===== src/rtl/axi_lite_fifo_slave_pkg.sv =====
// Shared types and constants for the AXI4-Lite FIFO slave: response codes,
// register offsets and the STATUS register layout.
package axi_lite_fifo_slave_pkg;

  // Widest-case containers; modules slice these to their parameter widths.
  typedef logic [31:0] addr_t;
  typedef logic [63:0] data_t;
  typedef logic [7:0]  strb_t;
  typedef logic [1:0]  resp_t;

  localparam resp_t RESP_OKAY   = 2'b00;
  localparam resp_t RESP_SLVERR = 2'b10;
  localparam resp_t RESP_DECERR = 2'b11;

  localparam logic [7:0] REG_TXDATA = 8'h00;
  localparam logic [7:0] REG_RXDATA = 8'h04;
  localparam logic [7:0] REG_STATUS = 8'h08;
  localparam logic [7:0] REG_CTRL   = 8'h0C;

  typedef struct packed {
    logic [7:0] rsvd_hi;
    logic [7:0] rx_count;
    logic [7:0] tx_count;
    logic [2:0] rsvd_lo;
    logic       irq;
    logic       rx_empty;
    logic       rx_full;
    logic       tx_empty;
    logic       tx_full;
  } status_t;

endpackage


===== src/rtl/axi_lite_fifo_slave_sync_fifo.sv =====
// Single-clock first-word fall-through FIFO with flush; flush wins over
// any same-cycle push or pop. Storage is not reset, only pointers/count.
module axi_lite_sync_fifo #(
  parameter int WIDTH = 32,
  parameter int DEPTH = 16
) (
  input  logic                     clk,
  input  logic                     rst,
  input  logic                     push,
  input  logic                     pop,
  input  logic                     flush,
  input  logic [WIDTH-1:0]         din,
  output logic [WIDTH-1:0]         dout,
  output logic                     full,
  output logic                     empty,
  output logic [$clog2(DEPTH):0]   count
);
  localparam int PW = $clog2(DEPTH);
  localparam int CW = PW + 1;

  logic [WIDTH-1:0] mem [DEPTH];
  logic [PW-1:0]    wr_ptr_q, wr_ptr_d, rd_ptr_q, rd_ptr_d;
  logic [CW-1:0]    count_q, count_d;
  logic             do_push, do_pop;

  assign full    = (count_q == CW'(DEPTH));
  assign empty   = (count_q == '0);
  assign count   = count_q;
  assign dout    = mem[rd_ptr_q];
  assign do_push = push & ~full;
  assign do_pop  = pop & ~empty;

  always_comb begin
    wr_ptr_d = wr_ptr_q;
    rd_ptr_d = rd_ptr_q;
    count_d  = count_q + CW'(do_push) - CW'(do_pop);
    if (do_push) wr_ptr_d = wr_ptr_q + 1'b1;
    if (do_pop)  rd_ptr_d = rd_ptr_q + 1'b1;
    if (flush) begin
      wr_ptr_d = '0;
      rd_ptr_d = '0;
      count_d  = '0;
    end
  end

  always_ff @(posedge clk or posedge rst) begin
    if (rst) begin
      wr_ptr_q <= '0;
      rd_ptr_q <= '0;
      count_q  <= '0;
    end else begin
      wr_ptr_q <= wr_ptr_d;
      rd_ptr_q <= rd_ptr_d;
      count_q  <= count_d;
    end
  end

  always_ff @(posedge clk) begin
    if (do_push) mem[wr_ptr_q] <= din;
  end

endmodule


===== src/rtl/axi_lite_fifo_slave.sv =====
// AXI4-Lite slave bridging register accesses to a TX and an RX FIFO.
// Optional interrupt output enabled by defining AXI_LITE_FIFO_IRQ_EN.
module axi_lite_fifo_slave
  import axi_lite_fifo_slave_pkg::*;
#(
  parameter int ADDR_WIDTH = 32,
  parameter int DATA_WIDTH = 32,
  parameter int FIFO_DEPTH = 16
) (
  input  logic                    ACLK,
  input  logic                    ARESET,
  input  logic [ADDR_WIDTH-1:0]   AWADDR,
  input  logic                    AWVALID,
  output logic                    AWREADY,
  input  logic [DATA_WIDTH-1:0]   WDATA,
  input  logic [DATA_WIDTH/8-1:0] WSTRB,
  input  logic                    WVALID,
  output logic                    WREADY,
  output logic [1:0]              BRESP,
  output logic                    BVALID,
  input  logic                    BREADY,
  input  logic [ADDR_WIDTH-1:0]   ARADDR,
  input  logic                    ARVALID,
  output logic                    ARREADY,
  output logic [DATA_WIDTH-1:0]   RDATA,
  output logic [1:0]              RRESP,
  output logic                    RVALID,
  input  logic                    RREADY,
  output logic [DATA_WIDTH-1:0]   tx_data,
  output logic                    tx_valid,
  input  logic                    tx_ready,
  input  logic [DATA_WIDTH-1:0]   rx_data,
  input  logic                    rx_valid,
  output logic                    rx_ready
`ifdef AXI_LITE_FIFO_IRQ_EN
  ,
  output logic                    irq
`endif
);
  localparam int CW = $clog2(FIFO_DEPTH) + 1;

  logic                  tx_full, tx_empty, rx_full, rx_empty;
  logic [CW-1:0]         tx_count, rx_count;
  logic [DATA_WIDTH-1:0] tx_head, rx_head;
  logic                  tx_push, rx_pop, ctrl_wr;
  logic                  wr_hs, rd_hs;
  logic [ADDR_WIDTH-1:0] aw_word, ar_word;

  logic                  bvalid_q, rvalid_q;
  resp_t                 bresp_q, bresp_d, rresp_q, rresp_d;
  logic [DATA_WIDTH-1:0] rdata_q, rdata_d, ctrl_rd;
  logic                  tx_flush_q, rx_flush_q;
  status_t               status;
  logic                  irq_bit;

  logic unused_bits;
  assign unused_bits = ^{AWADDR[1:0], ARADDR[1:0], WSTRB[DATA_WIDTH/8-1:1]};

  // Byte-lane bits of the address are ignored by forcing them to zero.
  assign aw_word = {AWADDR[ADDR_WIDTH-1:2], 2'b00};
  assign ar_word = {ARADDR[ADDR_WIDTH-1:2], 2'b00};

  assign wr_hs   = AWVALID & WVALID & ~bvalid_q & ~ARESET;
  assign rd_hs   = ARVALID & ~rvalid_q & ~ARESET;
  assign AWREADY = wr_hs;
  assign WREADY  = wr_hs;
  assign ARREADY = rd_hs;
  assign BVALID  = bvalid_q;
  assign BRESP   = bresp_q;
  assign RVALID  = rvalid_q;
  assign RRESP   = rresp_q;
  assign RDATA   = rdata_q;

  assign tx_valid = ~tx_empty;
  assign tx_data  = tx_empty ? '0 : tx_head;
  assign rx_ready = ~rx_full & ~ARESET;

  always_comb begin
    bresp_d = RESP_OKAY;
    tx_push = 1'b0;
    ctrl_wr = 1'b0;
    if (aw_word == ADDR_WIDTH'(REG_TXDATA)) begin
      if (tx_full) bresp_d = RESP_SLVERR;
      else         tx_push = wr_hs;
    end else if (aw_word == ADDR_WIDTH'(REG_CTRL)) begin
      ctrl_wr = wr_hs & WSTRB[0];
    end else if (aw_word == ADDR_WIDTH'(REG_STATUS) || aw_word == ADDR_WIDTH'(REG_RXDATA)) begin
      bresp_d = RESP_SLVERR;
    end else begin
      bresp_d = RESP_DECERR;
    end
  end

  always_comb begin
    status          = '0;
    status.tx_full  = tx_full;
    status.tx_empty = tx_empty;
    status.rx_full  = rx_full;
    status.rx_empty = rx_empty;
    status.tx_count = 8'(tx_count);
    status.rx_count = 8'(rx_count);
    status.irq      = irq_bit;
  end

  always_comb begin
    rdata_d = '0;
    rresp_d = RESP_OKAY;
    rx_pop  = 1'b0;
    if (ar_word == ADDR_WIDTH'(REG_RXDATA)) begin
      if (rx_empty) begin
        rresp_d = RESP_SLVERR;
      end else begin
        rdata_d = rx_head;
        rx_pop  = rd_hs;
      end
    end else if (ar_word == ADDR_WIDTH'(REG_STATUS)) begin
      rdata_d = DATA_WIDTH'(status);
    end else if (ar_word == ADDR_WIDTH'(REG_CTRL)) begin
      rdata_d = ctrl_rd;
    end else if (ar_word == ADDR_WIDTH'(REG_TXDATA)) begin
      rresp_d = RESP_SLVERR;
    end else begin
      rresp_d = RESP_DECERR;
    end
  end

  // Flush requests are registered so the FIFO empties on the edge after the
  // CTRL write handshake; they self-clear one cycle later.
  always_ff @(posedge ACLK or posedge ARESET) begin
    if (ARESET) begin
      bvalid_q   <= 1'b0;
      bresp_q    <= RESP_OKAY;
      rvalid_q   <= 1'b0;
      rresp_q    <= RESP_OKAY;
      rdata_q    <= '0;
      tx_flush_q <= 1'b0;
      rx_flush_q <= 1'b0;
    end else begin
      if (wr_hs) begin
        bvalid_q <= 1'b1;
        bresp_q  <= bresp_d;
      end else if (BREADY) begin
        bvalid_q <= 1'b0;
      end
      if (rd_hs) begin
        rvalid_q <= 1'b1;
        rresp_q  <= rresp_d;
        rdata_q  <= rdata_d;
      end else if (RREADY) begin
        rvalid_q <= 1'b0;
      end
      tx_flush_q <= ctrl_wr & WDATA[0];
      rx_flush_q <= ctrl_wr & WDATA[1];
    end
  end

`ifdef AXI_LITE_FIFO_IRQ_EN
  logic [1:0] irq_en_q;  // [1] tx_empty enable, [0] rx_nonempty enable
  logic       irq_q;

  always_ff @(posedge ACLK or posedge ARESET) begin
    if (ARESET) begin
      irq_en_q <= 2'b00;
      irq_q    <= 1'b0;
    end else begin
      if (ctrl_wr) irq_en_q <= WDATA[9:8];
      irq_q <= (irq_en_q[0] & ~rx_empty) | (irq_en_q[1] & tx_empty);
    end
  end

  assign irq     = irq_q;
  assign irq_bit = irq_q;
  always_comb begin
    ctrl_rd      = '0;
    ctrl_rd[9:8] = irq_en_q;
  end
`else
  assign irq_bit = 1'b0;
  assign ctrl_rd = '0;
`endif

  axi_lite_sync_fifo #(.WIDTH(DATA_WIDTH), .DEPTH(FIFO_DEPTH)) u_tx_fifo (
    .clk   (ACLK),
    .rst   (ARESET),
    .push  (tx_push),
    .pop   (tx_valid & tx_ready),
    .flush (tx_flush_q),
    .din   (WDATA),
    .dout  (tx_head),
    .full  (tx_full),
    .empty (tx_empty),
    .count (tx_count)
  );

  axi_lite_sync_fifo #(.WIDTH(DATA_WIDTH), .DEPTH(FIFO_DEPTH)) u_rx_fifo (
    .clk   (ACLK),
    .rst   (ARESET),
    .push  (rx_valid & ~rx_full),
    .pop   (rx_pop),
    .flush (rx_flush_q),
    .din   (rx_data),
    .dout  (rx_head),
    .full  (rx_full),
    .empty (rx_empty),
    .count (rx_count)
  );

endmodule


===== config.mk =====
export PLATFORM = ihp-sg13g2
export DESIGN_NAME = axi_lite_fifo_slave
export DESIGN_NICKNAME = d
export VERILOG_FILES = /design/src/rtl/axi_lite_fifo_slave_pkg.sv /design/src/rtl/axi_lite_fifo_slave_sync_fifo.sv /design/src/rtl/axi_lite_fifo_slave.sv
export SDC_FILE = /design/constraint.sdc
export NUM_CORES = 1
export LEC_CHECK = 0
export BUFFER_PORTS_ARGS = -buffer_cell sg13g2_buf_1
export CORE_UTILIZATION = 60
export DETAILED_ROUTE_END_ITERATION = 10
export PLACE_DENSITY = 0.92
export SLEW_MARGIN = 20
export SYNTH_ARGS = -nofsm -noshare
export SYNTH_HDL_FRONTEND = slang
export SYNTH_SLANG_ARGS = --single-unit

===== constraint.sdc =====
create_clock -name ACLK -period 3.5 [get_ports ACLK]
set_input_delay 0.7 -clock ACLK [delete_from_list [all_inputs] [get_ports ACLK]]
set_output_delay 0.7 -clock ACLK [all_outputs]
set_load 0.05 [all_outputs]

======== Word-level counts from Yosys, hierarchy flattened ========
Memories as Yosys holds them, arrays and structs flattened.
Index checks and enable logic that the tools add are counted.
cells by class
  shifts and indexed selects .............. 0
  order comparisons ....................... 0
  reductions and logical operators ........ 11
  equal/unequal tests ..................... 8
  divide/modulo/power cells ............... 0
  multiply operators ...................... 0
  add/subtract/negate cells ............... 8
  muxes and demuxes ....................... 37
  bitwise logic cells ..................... 22
operator list
  operator                                                          count
  30-bit by 2-bit == test with 1-bit output, second input constant  4
  32-bit two-way mux                                                3
  32-bit logical NOT                                                2
  30-bit by 1-bit == test with 1-bit output, second input constant  2
  4-bit two-way mux                                                 8
  21-bit two-way mux                                                1
  4-bit by 1-bit adder with 4-bit output, second input constant     4
  1-bit two-way mux                                                 16
  1-bit bitwise AND                                                 15
  2-bit two-way mux                                                 7
  2-bit nonzero test                                                6
  5-bit by 1-bit adder with 5-bit output                            2
  5-bit == test, second input constant                              2
  5-bit logical NOT                                                 2
  5-bit two-way mux                                                 2
  5-bit by 1-bit subtractor with 5-bit output                       2
  1-bit inverter                                                    7
  1-bit logical OR                                                  1
storage, ports and cells
  ROM bits ................................ 0
  bits of input ports ..................... 141
  output and inout bits ................... 75
  memories ................................ 2
  memory bits (writable) .................. 1024
  bits in latches ......................... 0
  bits in registers ....................... 66
  logic and storage cells ................. 101
memory list
  memory         words  width  read ports  clocked after memory_dff  write ports  RTL line                             source
  u_rx_fifo.mem  16     32     1           0                         1            axi_lite_fifo_slave_sync_fifo.sv:21  logic [WIDTH-1:0] mem [DEPTH];
  u_tx_fifo.mem  16     32     1           0                         1            axi_lite_fifo_slave_sync_fifo.sv:21

======== Logic depth before layout (Yosys ltp) ========
Gate-level depths: netlist of the first run.
  word-level depth ........................ 9
  gate-level depth with buffers ........... 10
  mapped depth without buffers ............ 6

======== Modules after synthesis ========
A second synthesis of the first run with hierarchy kept.
unflattened totals
  cells, all modules ...................... 3507
  area, all modules ....................... 94111.4 µm²
by module, submodules not included
  module                          cells an instance  times used  sequential area each (µm²)  area each (µm²)
  axi_lite_sync_fifo (u_tx_fifo)  1719               1           25719.1                     45499.1
  axi_lite_sync_fifo (u_rx_fifo)  1534               1           25719.1                     44710.1
  axi_lite_fifo_slave             254                1           1959.6                      3902.2

======== Worst setup path before layout of the first run ========
Ideal clock, no wire load.
  path kind ............................... flip-flop to output port
  from .................................... register u_tx_fifo.rd_ptr_q[3]
  to ...................................... output port tx_data[29]
  required time ........................... 2800 ps
  data arrival time ....................... 1411 ps
  path slack .............................. 1389 ps
  path buffers ............................ 2
  cell stages (with the launch flop) ...... 7
  cell sequence ........................... dfrbpq_1 buf_1 buf_1 mux4_1 mux2_1 nand2b_1 a21oi_1
on the way
  cells in the longest elaborated chain, start to end .. 2
ends and longest elaborated chain
  what                    RTL line                             source
  from (decl)             axi_lite_fifo_slave_sync_fifo.sv:22  logic [PW-1:0] wr_ptr_q, wr_ptr_d, rd_ptr_q, rd_ptr_d;
  from (signal assigned)  axi_lite_fifo_slave_sync_fifo.sv:53  rd_ptr_q <= rd_ptr_d;
  memory 16 x 32 bit      --
  32-bit two-way mux      axi_lite_fifo_slave.sv:75            assign tx_data = tx_empty ? '0 : tx_head;
  to (decl)               axi_lite_fifo_slave.sv:29            output logic [DATA_WIDTH-1:0] tx_data,
Every way passes these cells.

======== Worst setup path in the final report of the first run ========
  from .................................... register u_tx_fifo.rd_ptr_q[0]
  to ...................................... output port tx_data[6]
Same word-level chain as after synthesis.

==> summary.md, run 1 <==
| Metric | Value |
|---|---|
| Setup CP Type | reg -> out |
| IO buf count | about 210 |
| WHS Path Cells | 2 |
| Part of the power in the clock network | 30.5% |
| CP Capture Type | output pin |
| WL Metal3 | 73.8 mm |
| Number of global-route vias before repair | 32700 |
| Post-layout util | between 70 and 80% |
| Worst clock skew | around 0.018 ns |
| Initial antenna violation count | 6 |
| CTS tree | done |
| CTS clk-pin slew, worst paths | around 0.02 ns |
| Post-Syn Instances | between 3000 and 4000 |
| DRT iter0 DRCs | 2241 |
| Post-synthesis cell area | between 90000 and 100000 um^2 |
| Post-synthesis register bit count | between 1000 and 1500 |
| Top_reg_cell synth | dfrbpq_1 |
| Tightest Pin Transition | around 0.9 ns |
| Area of the multi-input gates | 34200 um^2 |
| Slew Viols, Final | 0 |
| Post-synth top cells | 1090 x dfrbpq_1, 1058 x mux2_1, 311 x mux4_1 |
| Die area | between 150000 and 200000 um^2 |
| Crit Path Max Fanout | 8 |
| Core box area | 152000 um^2 |
| Violated checks | max-fanout violations |
| H-tree levels | 5 |
| Power Dens Cells | approximately 360 nW/um^2 |
| Count of cell types in the netlist | 32 |
| Die H | about 430 um |
| Outcome | finished, violations left |
| GPL Wtd Cong | around 0.52 |
| Net Sw Power | slightly above 7 mW |
| Routed WL | about 190 mm |
| Layout cell share with drive strength beyond 1 | 5.26% |
| Routed length on Metal4 | 9.54 mm |
| Diode count | 0 |
| Post-CTS Setup Inserts | 0 |
| Leak | 3700 nW |
| Worst VDD drop | around 5500 uV |
| Max frequency | 0.329 GHz |
| IO Pins | about 220 |
| Logic pwr share | between 10 and 15% |
| P_int | about 33 mW |
| Max-fanout violation count | 1 |
| CTS Hold Buffers Added | 0 |
| Yosys Warn Count | 1 |
| Final Hold Fails | 0 |
| Die width | approximately 430 um |
| Vias post-DR | approximately 31000 |
| DRT Metal2 WL | ~100 mm |
| Post-synth top area share | approximately 58% |
| Largest cells by area after synthesis | dfrbpq_1 58%, mux2_1 21%, mux4_1 13% |
| CTS root buf | buf_16 |
| RSZ-0062 raised after global routing | false |
| Syn_area_per_cell | between 20 and 30 um^2 |
| CTS resizes | 0 |
| Placed Instance Area | around 100000 um^2 |
| Overflow after GRT | 0 |
| DP HPWL | roughly 130 mm |
| Hold wc startpoint | RRESP[0] |
| Tap Count | 0 |
| DRC viols | 0 |
| Worst r2r src | BVALID |
| Post-route ant nets | 0 |
| Sequential share of power | 55.4% |
| Max-cap violation count | 0 |
| Relative slew margins | between 60% and 70% |
| Layout net count | between 4000 and 5000 |
| Worst path required time | 2.80 ns |
| R2R cell count | 8 |
| Pin count of the biggest net entering global routing | 17 |
| Max Used Layer | Metal5 |
| FP Rows | between 100 and 150 |
| R2r setup slk | just over 1 ns |
| Hold worst-path end | RRESP[0] |
| Avg WL per Cell | slightly below 40 um |
| Cell taking the most area after synthesis | dfrbpq_1 |
| Clk buf depth | 4 |
| Total clock sinks | ~1100 |
| Switch share | 17.9% |
| Crit path DAT | between 2 and 2.5 ns |
| Filler cell count | approximately 5200 |
| First-pass GRT wire length | about 270 mm |
| Final period util | just under 90% |
| Worst setup SP type | flip-flop |
| Clock Latency Late Sink | around 0.42 ns |
| Register area share after synthesis | roughly 58% |
| Area growth syn-to-layout | 18.2% |
| Reg-to-Reg End | u_tx_fifo.mem[1][15] |
| CTS Buf Count | 186 |
| Setup Viol. Count Final | 0 |
| HP Class | reg -> reg |
| Register area | 53400 um^2 |
| TritonRoute pass-1 iters | 5 |
| Most common cell in the synthesized netlist | dfrbpq_1 |
| Period minus WS final | 3.04 ns |
| Finished Cell Area | around 110000 um^2 |
| Initial Util | a little over 60% |
| Routed vias/inst | 6.72 |
| Overall global routing resource usage | 12.8% |
| Setup TNS | 0 ns |
## flip-flops by register name (all words and copies together) (netlist names), 5 cells and up
register,cells
RDATA,32
u_tx_fifo.count,5
u_rx_fifo.count,5
u_rx_fifo.mem,512
u_tx_fifo.mem,512
## how the worst max path moves through the flow
stage	start	endpoint	slack, ns
2_1_floorplan	u_tx_fifo.rd_ptr_q[3]	tx_data[29]	1.39
3_3_place_gp	AWADDR[22]	u_tx_fifo.mem[8][10]	0.37
3_5_place_dp	AWADDR[22]	u_tx_fifo.mem[9][10]	0.31
4_1_cts	u_tx_fifo.rd_ptr_q[0]	tx_data[6]	0.36
5_1_grt	u_tx_fifo.rd_ptr_q[0]	tx_data[6]	0.25
6_report	u_tx_fifo.rd_ptr_q[0]	tx_data[6]	0.46
## power by group through the flow
stage	clock network, mW	logic (mW)	registers (mW)
floorplan	0	4.70	21.5
global placement	0	5.25	21.9
detailed placement	0	5.39	22.0
CTS	12.0	5.54	22.0
global route	12.5	5.90	22.2
finish	12.1	5.61	22.0
## logic make-up (layout without fill, tap and decap cells)
group / after synthesis / count (layout) / synth area share [%]
buf+inv: 415 / 874 / 4.98
xor+xnor: 11 / 11 / 0.173
simple gates: 232 / 232 / 2.38
flops: 1090 / 1090 / 57.9
other cells: 1 / 1024 / 0.00788
mux: 1369 / 1369 / 33.7
compound gates: 74 / 74 / 0.834
## cell type report
cell class / instances / area share [%]
tie cells: 1024 / 6.82
flip-flops and latches: 1090 / 49.0
multi-input cells: 1686 / 31.4
clock buffers: 196 / 8.16
inverters: 27 / 0.135
repair buffers: 651 / 4.47
## layer usage
| layer | global-route usage, % | vias to the layer above |
|---|---|---|
| Metal4 | 0.670 | 25 |
| Metal1 | - | 14900 |
| Metal3 | 18.3 | 1258 |
| Metal5 | 0 | - |
| Metal2 | 33.9 | 15200 |
## per-stage QoR
stage | worst slack (ns) | instances | total power, mW | hold WS [ns]
finish | 0.463 | 4674 | 39.7 | 0.299
global route | 0.253 | 4674 | 40.6 | 0.310
CTS | 0.359 | 4674 | 39.6 | 0.302
detailed placement | 0.308 | 4478 | 27.4 | 0.295
global placement | 0.374 | 4478 | 27.1 | 0.285
floorplan | 1.39 | 4215 | 26.2 | 0.299
## placed cells by master (no fill, tap or decap), drive strengths merged
cell type,Yosys,routed
dfrbpq,1090,1090
mux2,1058,1058
tiehi,1,1024
buf,388,847
mux4,311,311
and2,51,51
nor2,42,42
nand2,28,28
inv,27,27
nor4,21,21
nand3,20,20
o21ai,20,20
a21oi,19,19
a21o,19,19
nor2b,17,17
a22oi,16,16
nand4,15,15
nand2b,15,15
xnor2,8,8
nor3,7,7
and3,6,6
xor2,3,3
or4,3,3
nand3b,3,3
and4,2,2
or3,2,2
## worst max-delay path, stage by stage, from the launching register on
cell      delay (ns)
dfrbpq_1        0.38
buf_2           0.27
buf_2           0.24
buf_2           0.25
mux4_1          0.28
mux4_1          0.23
and2_1          0.10
buf_1           0.18
Note: power is estimated with default switching activity, not from simulation.
==> inputs of run 2 (changes only) <==
--- a/config.mk
+++ b/config.mk
@@ -8,7 +8,7 @@
 export BUFFER_PORTS_ARGS = -buffer_cell sg13g2_buf_1
 export CORE_UTILIZATION = 60
 export DETAILED_ROUTE_END_ITERATION = 10
-export PLACE_DENSITY = 0.92
+export PLACE_DENSITY = 0.81
 export SLEW_MARGIN = 20
 export SYNTH_ARGS = -nofsm -noshare
 export SYNTH_HDL_FRONTEND = slang
==> run 2 against run 1 <==
Compared with the run above: the flow still finishes with violations (max-fanout violations); register-to-register slack about the same; non-clock buffer count up 8; wire length shrank 13%; global-route usage fell by 1.6 points; sequential share of layout area hardly changed; clock power is essentially flat.
==> summary.md, run 2 (synthesized netlist as in run 1, its figures left out) <==
| Metric | Value |
|---|---|
| Tightest Pin Transition | 0.699 ns (-0.212 ns) |
| WHS Path Cells | 2 (unchanged) |
| Outcome | finished, violations left |
| Hold worst-path end | RDATA[2] |
| First-pass GRT wire length | 242 mm (-11%) |
| RSZ-0062 raised after global routing | false |
| CP Capture Type | output pin |
| Routed WL | 161 mm (-13%) |
| Most used cell, CP | buf_1 |
| Post-route ant nets | 0 (unchanged) |
| Final Hold Fails | 0 (unchanged) |
| Worst VDD drop | 5940 uV (+7.3%) |
| Crit path DAT | 2.20 ns (-0.14 ns) |
| Most common cell after layout, fill and taps aside | dfrbpq_1 |
| TritonRoute pass-1 iters | 5 (unchanged) |
| Pin count of the biggest net entering global routing | 17 (unchanged) |
| Filler cell count | 5808 (+11%) |
| Setup Viol. Count Final | 0 (unchanged) |
| GPL Wtd Cong | 0.541 (+4.5%) |
| Worst path required time | 2.80 ns (about the same) |
| CTS resizes | 0 (unchanged) |
| DRC viols | 0 (unchanged) |
| CTS Buf Count | 186 (unchanged) |
| Diode count | 0 (unchanged) |
| Layout net count | 4815 (+0.17%) |
| Setup TNS | 0 ns (unchanged) |
| Number of global-route vias before repair | 31400 (-4.2%) |
| Finished Layout Cells | 4682 (+0.17%) |
| Worst r2r src | u_rx_fifo.count[0] |
| Area growth syn-to-layout | 18.3% (about the same) |
| Avg WL per Cell | 34.3 um (-13%) |
| Commonest cells after routing, fill and taps aside | 1090 x dfrbpq_1, 1058 x mux2_1, 1024 x tiehi |
| Setup CP Type | reg -> out |
| Die area | 182000 um^2 (unchanged) |
| Cells after DPL | 4486 (+0.18%) |
| CTS Hold Buffers Added | 0 (unchanged) |
| Violated checks | max-fanout violations |
| Hold_ws | 0.299 ns (-0.000699 ns) |
| Die H | 427 um (unchanged) |
| IO Pins | 216 (unchanged) |
| Slowest stage delay, CP | 0.34 ns (-0.04 ns) |
| Crit Path Max Fanout | 8 (unchanged) |
| Initial antenna violation count | 3 (-3) |
| Max-cap violation count | 0 (unchanged) |
| Worst setup SP type | flip-flop |
| Initial Util | 60.5% (unchanged) |
| Relative slew margins | 72.1% (+8.5 points) |
| Slew Viols, Final | 0 (unchanged) |
| Worst clock skew | 0.0153 ns (-0.00253 ns) |
| R2R cell count | 7 (-1) |
| Overflow after GRT | 0 (unchanged) |
| Period minus WS final | 2.90 ns (-0.140 ns) |
| Core box area | 152000 um^2 (unchanged) |
| Clock Latency Late Sink | 0.41 ns (about the same) |
| Layout cell share with drive strength beyond 1 | 5.30% (+0.034 points) |
| Tot Pwr | 39.3 mW (-0.97%) |
| Power Dens Cells | 361 nW/um^2 (-1.0%) |
| Total clock sinks | 1090 (unchanged) |
| Reg-to-Reg End | u_rx_fifo.mem[9][1] |
| Post-CTS Setup Inserts | 0 (unchanged) |
| HP Class | reg -> reg |
| Final period util | 82.8% (-4.0 points) |
| Overall global routing resource usage | 11.2% (-1.6 points) |
| Crit-path cells | buf_8 > buf_1 > buf_1 > mux4_1 > mux4_1 > and2_1 > buf_1 |
| FP Rows | 103 (unchanged) |
| Routed vias/inst | 6.10 (-9.3%) |
| DP HPWL | 118 mm (-5.5%) |
| Tap Count | 0 (unchanged) |
| Critical Path Slowest Stage Cell | buf_1 |
| Max-fanout violation count | 1 (unchanged) |
| Clk buf depth | 4 (unchanged) |
| Pre-CTS setup slack | 0.365 ns (+0.0576 ns) |
| CTS clk-pin slew, worst paths | 0.02 ns (about the same) |
| CTS root buf | buf_16 |
| Max frequency | 0.345 GHz (+4.8%) |
| H-tree levels | 5 (unchanged) |
| IO buf count | 208 (unchanged) |
| CTS tree | done |
| Leak | 3580 nW (-3.3%) |
| Post-route setup slack | 0.603 ns (+0.140 ns) |
| Die width | 427 um (unchanged) |
| R2r setup slk | 1.04 ns (about the same) |
| Hold wc startpoint | RDATA[2] |
| DRT iter0 DRCs | 1131 (-50%) |
| Vias post-DR | 28600 (-9.1%) |
run 2: metrics by stage:
| stage | utilization [%] | cell area (um^2) |
|---|---|---|
| after floorplan | - | 99600 |
| after global placement | 65.7 | 100000 |
| after detailed placement | 65.7 | 100000 |
| after CTS | 71.6 | 109000 |
| after global routing | 71.6 | 109000 |
| final | 71.6 | 109000 |
run 2: cell type report:
class                           count  area (um^2)  share of cell area (%)
Tie cell                         1024         7430                    6.82
Inverter                           27          147                   0.135
Timing Repair Buffer              659         4940                    4.54
Multi-Input combinational cell   1686        34200                    31.4
Sequential cell                  1090        53400                    49.0
Clock buffer                      196         8890                    8.16
run 2: worst max path at each step:
stage,endpoint,from
3_5_place_dp,u_tx_fifo.mem[11][14],ARESET
5_1_grt,tx_data[20],u_tx_fifo.rd_ptr_q[0]
2_1_floorplan,tx_data[29],u_tx_fifo.rd_ptr_q[3]
6_report,tx_data[20],u_tx_fifo.rd_ptr_q[0]
3_3_place_gp,u_tx_fifo.mem[11][14],ARESET
4_1_cts,tx_data[20],u_tx_fifo.rd_ptr_q[0]
run 2: worst max-delay path: cells and delay by family (launching register included):
family	cells	cell delay, ns
simple gates	1	0.08
buf+inv	4	0.87
mux	2	0.51
flops	1	0.33
run 2: per-layer routing:
| metal | up-vias | routed length, um | GRT usage [%] |
|---|---|---|---|
| Metal3 | 330 | 69300 | 17.6 |
| Metal4 | 8 | 2620 | 0.182 |
| Metal2 | 13300 | 88800 | 28.1 |
| Metal1 | 14900 | - | - |
| Metal5 | - | 48 | 0 |
run 2: where the power goes:
group          total [mW]  switching (mW)  internal, mW
sequential           21.9            1.03          20.8
combinational        5.49            1.83          3.66
clock                12.0            3.84          8.14
==> inputs of run 3 (changes only) <==
--- a/config.mk
+++ b/config.mk
@@ -5,6 +5,7 @@
 export SDC_FILE = /design/constraint.sdc
 export NUM_CORES = 1
 export LEC_CHECK = 0
+export ABC_AREA = 1
 export BUFFER_PORTS_ARGS = -buffer_cell sg13g2_buf_1
 export CORE_UTILIZATION = 60
 export DETAILED_ROUTE_END_ITERATION = 10
==> constraint.sdc (replaced) <==
create_clock -name ACLK -period 2.7 [get_ports ACLK]
set_input_delay 0.54 -clock ACLK [delete_from_list [all_inputs] [get_ports ACLK]]
set_output_delay 0.54 -clock ACLK [all_outputs]
set_load 0.05 [all_outputs]
==> run 3 against run 2 <==
Compared with the run above: the flow still finishes with violations (max-fanout violations); utilization fell by 0.35 points; flip-flop and latch count did not move; worst hold slack got worse by 0.022 ns; wire length rose by 29%; total power up 35%; critical endpoint is now tx_data[10].
==> summary.md, run 3 <==
| Metric | Value |
|---|---|
| Tap Count | 0 (unchanged) |
| Most common cell in the synthesized netlist | o21ai_1 |
| Number of global-route vias before repair | 43500 (+39%) |
| Max-fanout violation count | 1 (unchanged) |
| Post-synth top area share | 55.8% (-2.1 points) |
| Relative slew margins | 76.6% (+4.4 points) |
| Cell taking the most area after synthesis | dfrbpq_1 |
| Top_reg_cell synth | dfrbpq_1 |
| Finished Layout Cells | 7372 (+57%) |
| Die area | 189000 um^2 (+3.5%) |
| Setup Viol. Count Final | 0 (unchanged) |
| Layout net count | 7503 (+56%) |
| Post-synthesis register bit count | 1090 (unchanged) |
| Initial antenna violation count | 1 (-2) |
| Worst clock skew | 0.0132 ns (-0.00203 ns) |
| CTS clk-pin slew, worst paths | 0.03 ns (about the same) |
| Routed length on Metal4 | 10.8 mm (+310%) |
| Pre-CTS setup slack | 0.135 ns (-0.230 ns) |
| Tightest Pin Transition | 0.587 ns (-0.111 ns) |
| WHS Path Cells | 2 (unchanged) |
| Post-route ant nets | 0 (unchanged) |
| CTS Hold Buffers Added | 0 (unchanged) |
| First-pass GRT wire length | 314 mm (+30%) |
| DP HPWL | 152 mm (+29%) |
| Period minus WS final | between 2 and 3 ns |
| R2R cell count | 10 (+3) |
| DRC viols | 0 (unchanged) |
| Post-route setup slack | 0.147 ns (-0.456 ns) |
| Area of the multi-input gates | 33000 um^2 (-3.5%) |
| Setup CP Type | reg -> out |
| RSZ-0062 raised after global routing | false |
| Worst path required time | 2.16 ns (-0.64 ns) |
| CTS Buf Count | 186 (unchanged) |
| Max Used Layer | Metal5 |
| IO Pins | 216 (unchanged) |
| CTS root buf | buf_16 |
| Syn_area_per_cell | 16.9 um^2 (-41%) |
| Routed vias/inst | 6.04 (-0.89%) |
| Clock Latency Late Sink | 0.41 ns (about the same) |
| Finished Cell Area | 113000 um^2 (+3.4%) |
| Total clock sinks | 1090 (unchanged) |
| Count of cell types in the netlist | 33 (+3.1%) |
| Post-layout util | 71.2% (-0.35 points) |
| R2r setup slk | 0.43 ns (-0.61 ns) |
| Violated checks | max-fanout violations |
| Overflow after GRT | 0 (unchanged) |
| Area growth syn-to-layout | 17.9% |
| Post-synthesis cell area | 95600 um^2 (+3.8%) |
| Largest cells by area after synthesis | dfrbpq_1 56%, o21ai_1 12%, nand2_1 8.2% |
| Layout cell share with drive strength beyond 1 | 8.77% (+3.5 points) |
| Vias post-DR | 44600 (+56%) |
| Register area | 53400 um^2 (about the same) |
| Pin count of the biggest net entering global routing | 17 (unchanged) |
| Crit-path cells | inv_2 > buf_2 > buf_2 > buf_1 > buf_2 > a21oi_1 > o21ai_1 > nand3_1 > a21oi_1 > a21oi_1 > buf_8 |
| Max frequency | a little under 0.4 GHz |
| Leak | 3610 nW (+0.88%) |
| Critical Path Slowest Stage Cell | dfrbpq_2 |
| H-tree levels | 5 (unchanged) |
| FP Rows | 105 (+1.9%) |
| Overall global routing resource usage | 13.9% (+2.6 points) |
| CP Buf/Inv Count | 6 (+2) |
| Slowest stage delay, CP | 0.24 ns (-0.10 ns) |
| Core box area | 158000 um^2 (+3.9%) |
| GPL Wtd Cong | 0.515 (-4.7%) |
| Yosys Warn Count | 1 (unchanged) |
| Outcome | finished, violations left |
| Post-Syn Instances | 5648 (+77%) |
| Commonest cells after routing, fill and taps aside | 1283 x o21ai_1, 1088 x dfrbpq_1, 1086 x nand2_1 |
| Crit Path Max Fanout | 8 (unchanged) |
| Worst setup SP type | flip-flop |
| CP Depth | 11 (+4) |
| Cells after DPL | 7168 (+60%) |
| Worst VDD drop | 12900 uV (+120%) |
| IO buf count | 208 (unchanged) |
| CP Capture Type | output pin |
| TritonRoute pass-1 iters | 5 (unchanged) |
| Die H | 434 um (+1.7%) |
| DRT Metal2 WL | 101 mm (+14%) |
| Initial Util | 60.4% (-0.098 points) |
| Routed WL | 208 mm (+29%) |
| HP Class | in -> reg |
| CTS tree | done |
| Slew Viols, Final | 0 (unchanged) |
| Final period util | between 90% and 100% |
| Most common cell after layout, fill and taps aside | o21ai_1 |
| Placed Instance Area | 104000 um^2 (+3.6%) |
| WL Metal3 | 95.2 mm (+37%) |
| Avg WL per Cell | 28.2 um (-18%) |
| Die width | 434 um (+1.7%) |
| Register area share after synthesis | 55.8% (-2.1 points) |
| Post-synth top cells | 1283 x o21ai_1, 1090 x dfrbpq_1, 1086 x nand2_1 |
| Max-cap violation count | 0 (unchanged) |
| Clk buf depth | 4 (unchanged) |
| Crit path DAT | 2.01 ns (-0.19 ns) |
| Power Dens Cells | 469 nW/um^2 (+30%) |
| Crit-path leading delay family | buffers and inverters |
| Filler cell count | 6932 (+19%) |
| DRT iter0 DRCs | 2943 (+160%) |
| Final Hold Fails | 0 (unchanged) |
[run 3: cell count changes in the layout (fill, tap and decap cells not counted), moves of 64 or more]
cell	change
o21ai_1	+1263
nand2_1	+1058
mux2_1	-1041
a21oi_1	+336
mux4_1	-311
inv_1	+265
nand2_2	+245
buf_1	+239
nor2_1	+219
nand3_1	+132
nor3_1	+64
[run 3: cell families (layout without fill, tap and decap cells)]
family,after synthesis,in the layout,synth area share [%]
and+or+nand+nor,1942,1942,16.7
other,1,1026,0.00759
DFF,1090,1090,55.8
xor gates and xnor gates,3,3,0.0455
muxes,17,17,0.323
AOI/OAI and AO/OA,1784,1784,17.4
buffers and inverters,811,1510,9.72
[run 3: final timing paths]
path	from	endpoint
setup / recovery	u_tx_fifo.rd_ptr_q[2]	tx_data[10]
hold / removal	RREADY	RVALID
setup reg to reg	u_rx_fifo.count[3]	u_rx_fifo.mem[9][28]
hold reg to reg	u_tx_fifo.mem[8][25]	u_tx_fifo.mem[8][25]
max in group asynchronous	ARESET	RDATA[5]
min in group asynchronous	ARESET	BVALID
[run 3: final cells by class]
| type | count | area share [%] |
|---|---|---|
| Sequential cell | 1090 | 47.4 |
| Multi-Input combinational cell | 3746 | 29.2 |
| Clock buffer | 196 | 7.89 |
| Timing Repair Buffer | 1007 | 7.39 |
| Tie cell | 1024 | 6.59 |
| Inverter | 307 | 1.51 |
| Antenna cell | 2 | 0.00966 |
[run 3: stage by stage]
step	setup TNS [ns]	power, mW	hold slack (ns)
5_1_grt	0	54.5	0.203
4_1_cts	-0.00863	52.6	0.206
3_3_place_gp	0	36.5	0.277
6_report	0	52.9	0.277
2_1_floorplan	0	33.7	0.265
3_5_place_dp	0	37.0	0.280
[run 3: worst reg2reg max path, delay by kind of cell (launching register included)]
kind                   cells  stage delay [ns]
AOI/OAI and AO/OA          1             0.13
buffers and inverters      4             0.65
DFF                        1             0.23
and+or+nand+nor            5             1.13
[run 3: repair_timing]
item                                    CTS  global route
resized for setup                        16            15
endpoints found under the setup margin   28            28
setup buffers                             0             6
cloned                                    0             0
pin swaps                                 0             3
[run 3: metal layers]
layer | GRT usage (%) | vias up
Metal1 | - | 22200
Metal3 | 23.0 | 1744
Metal2 | 32.8 | 20600
Metal5 | 0 | -
Metal4 | 0.402 | 28
[run 3: where the power goes]
group	internal, mW	switching [mW]	total, mW
registers	27.0	1.39	28.4
logic	3.15	5.69	8.84
clock network	10.6	5.11	15.7
total	40.7	12.2	52.9
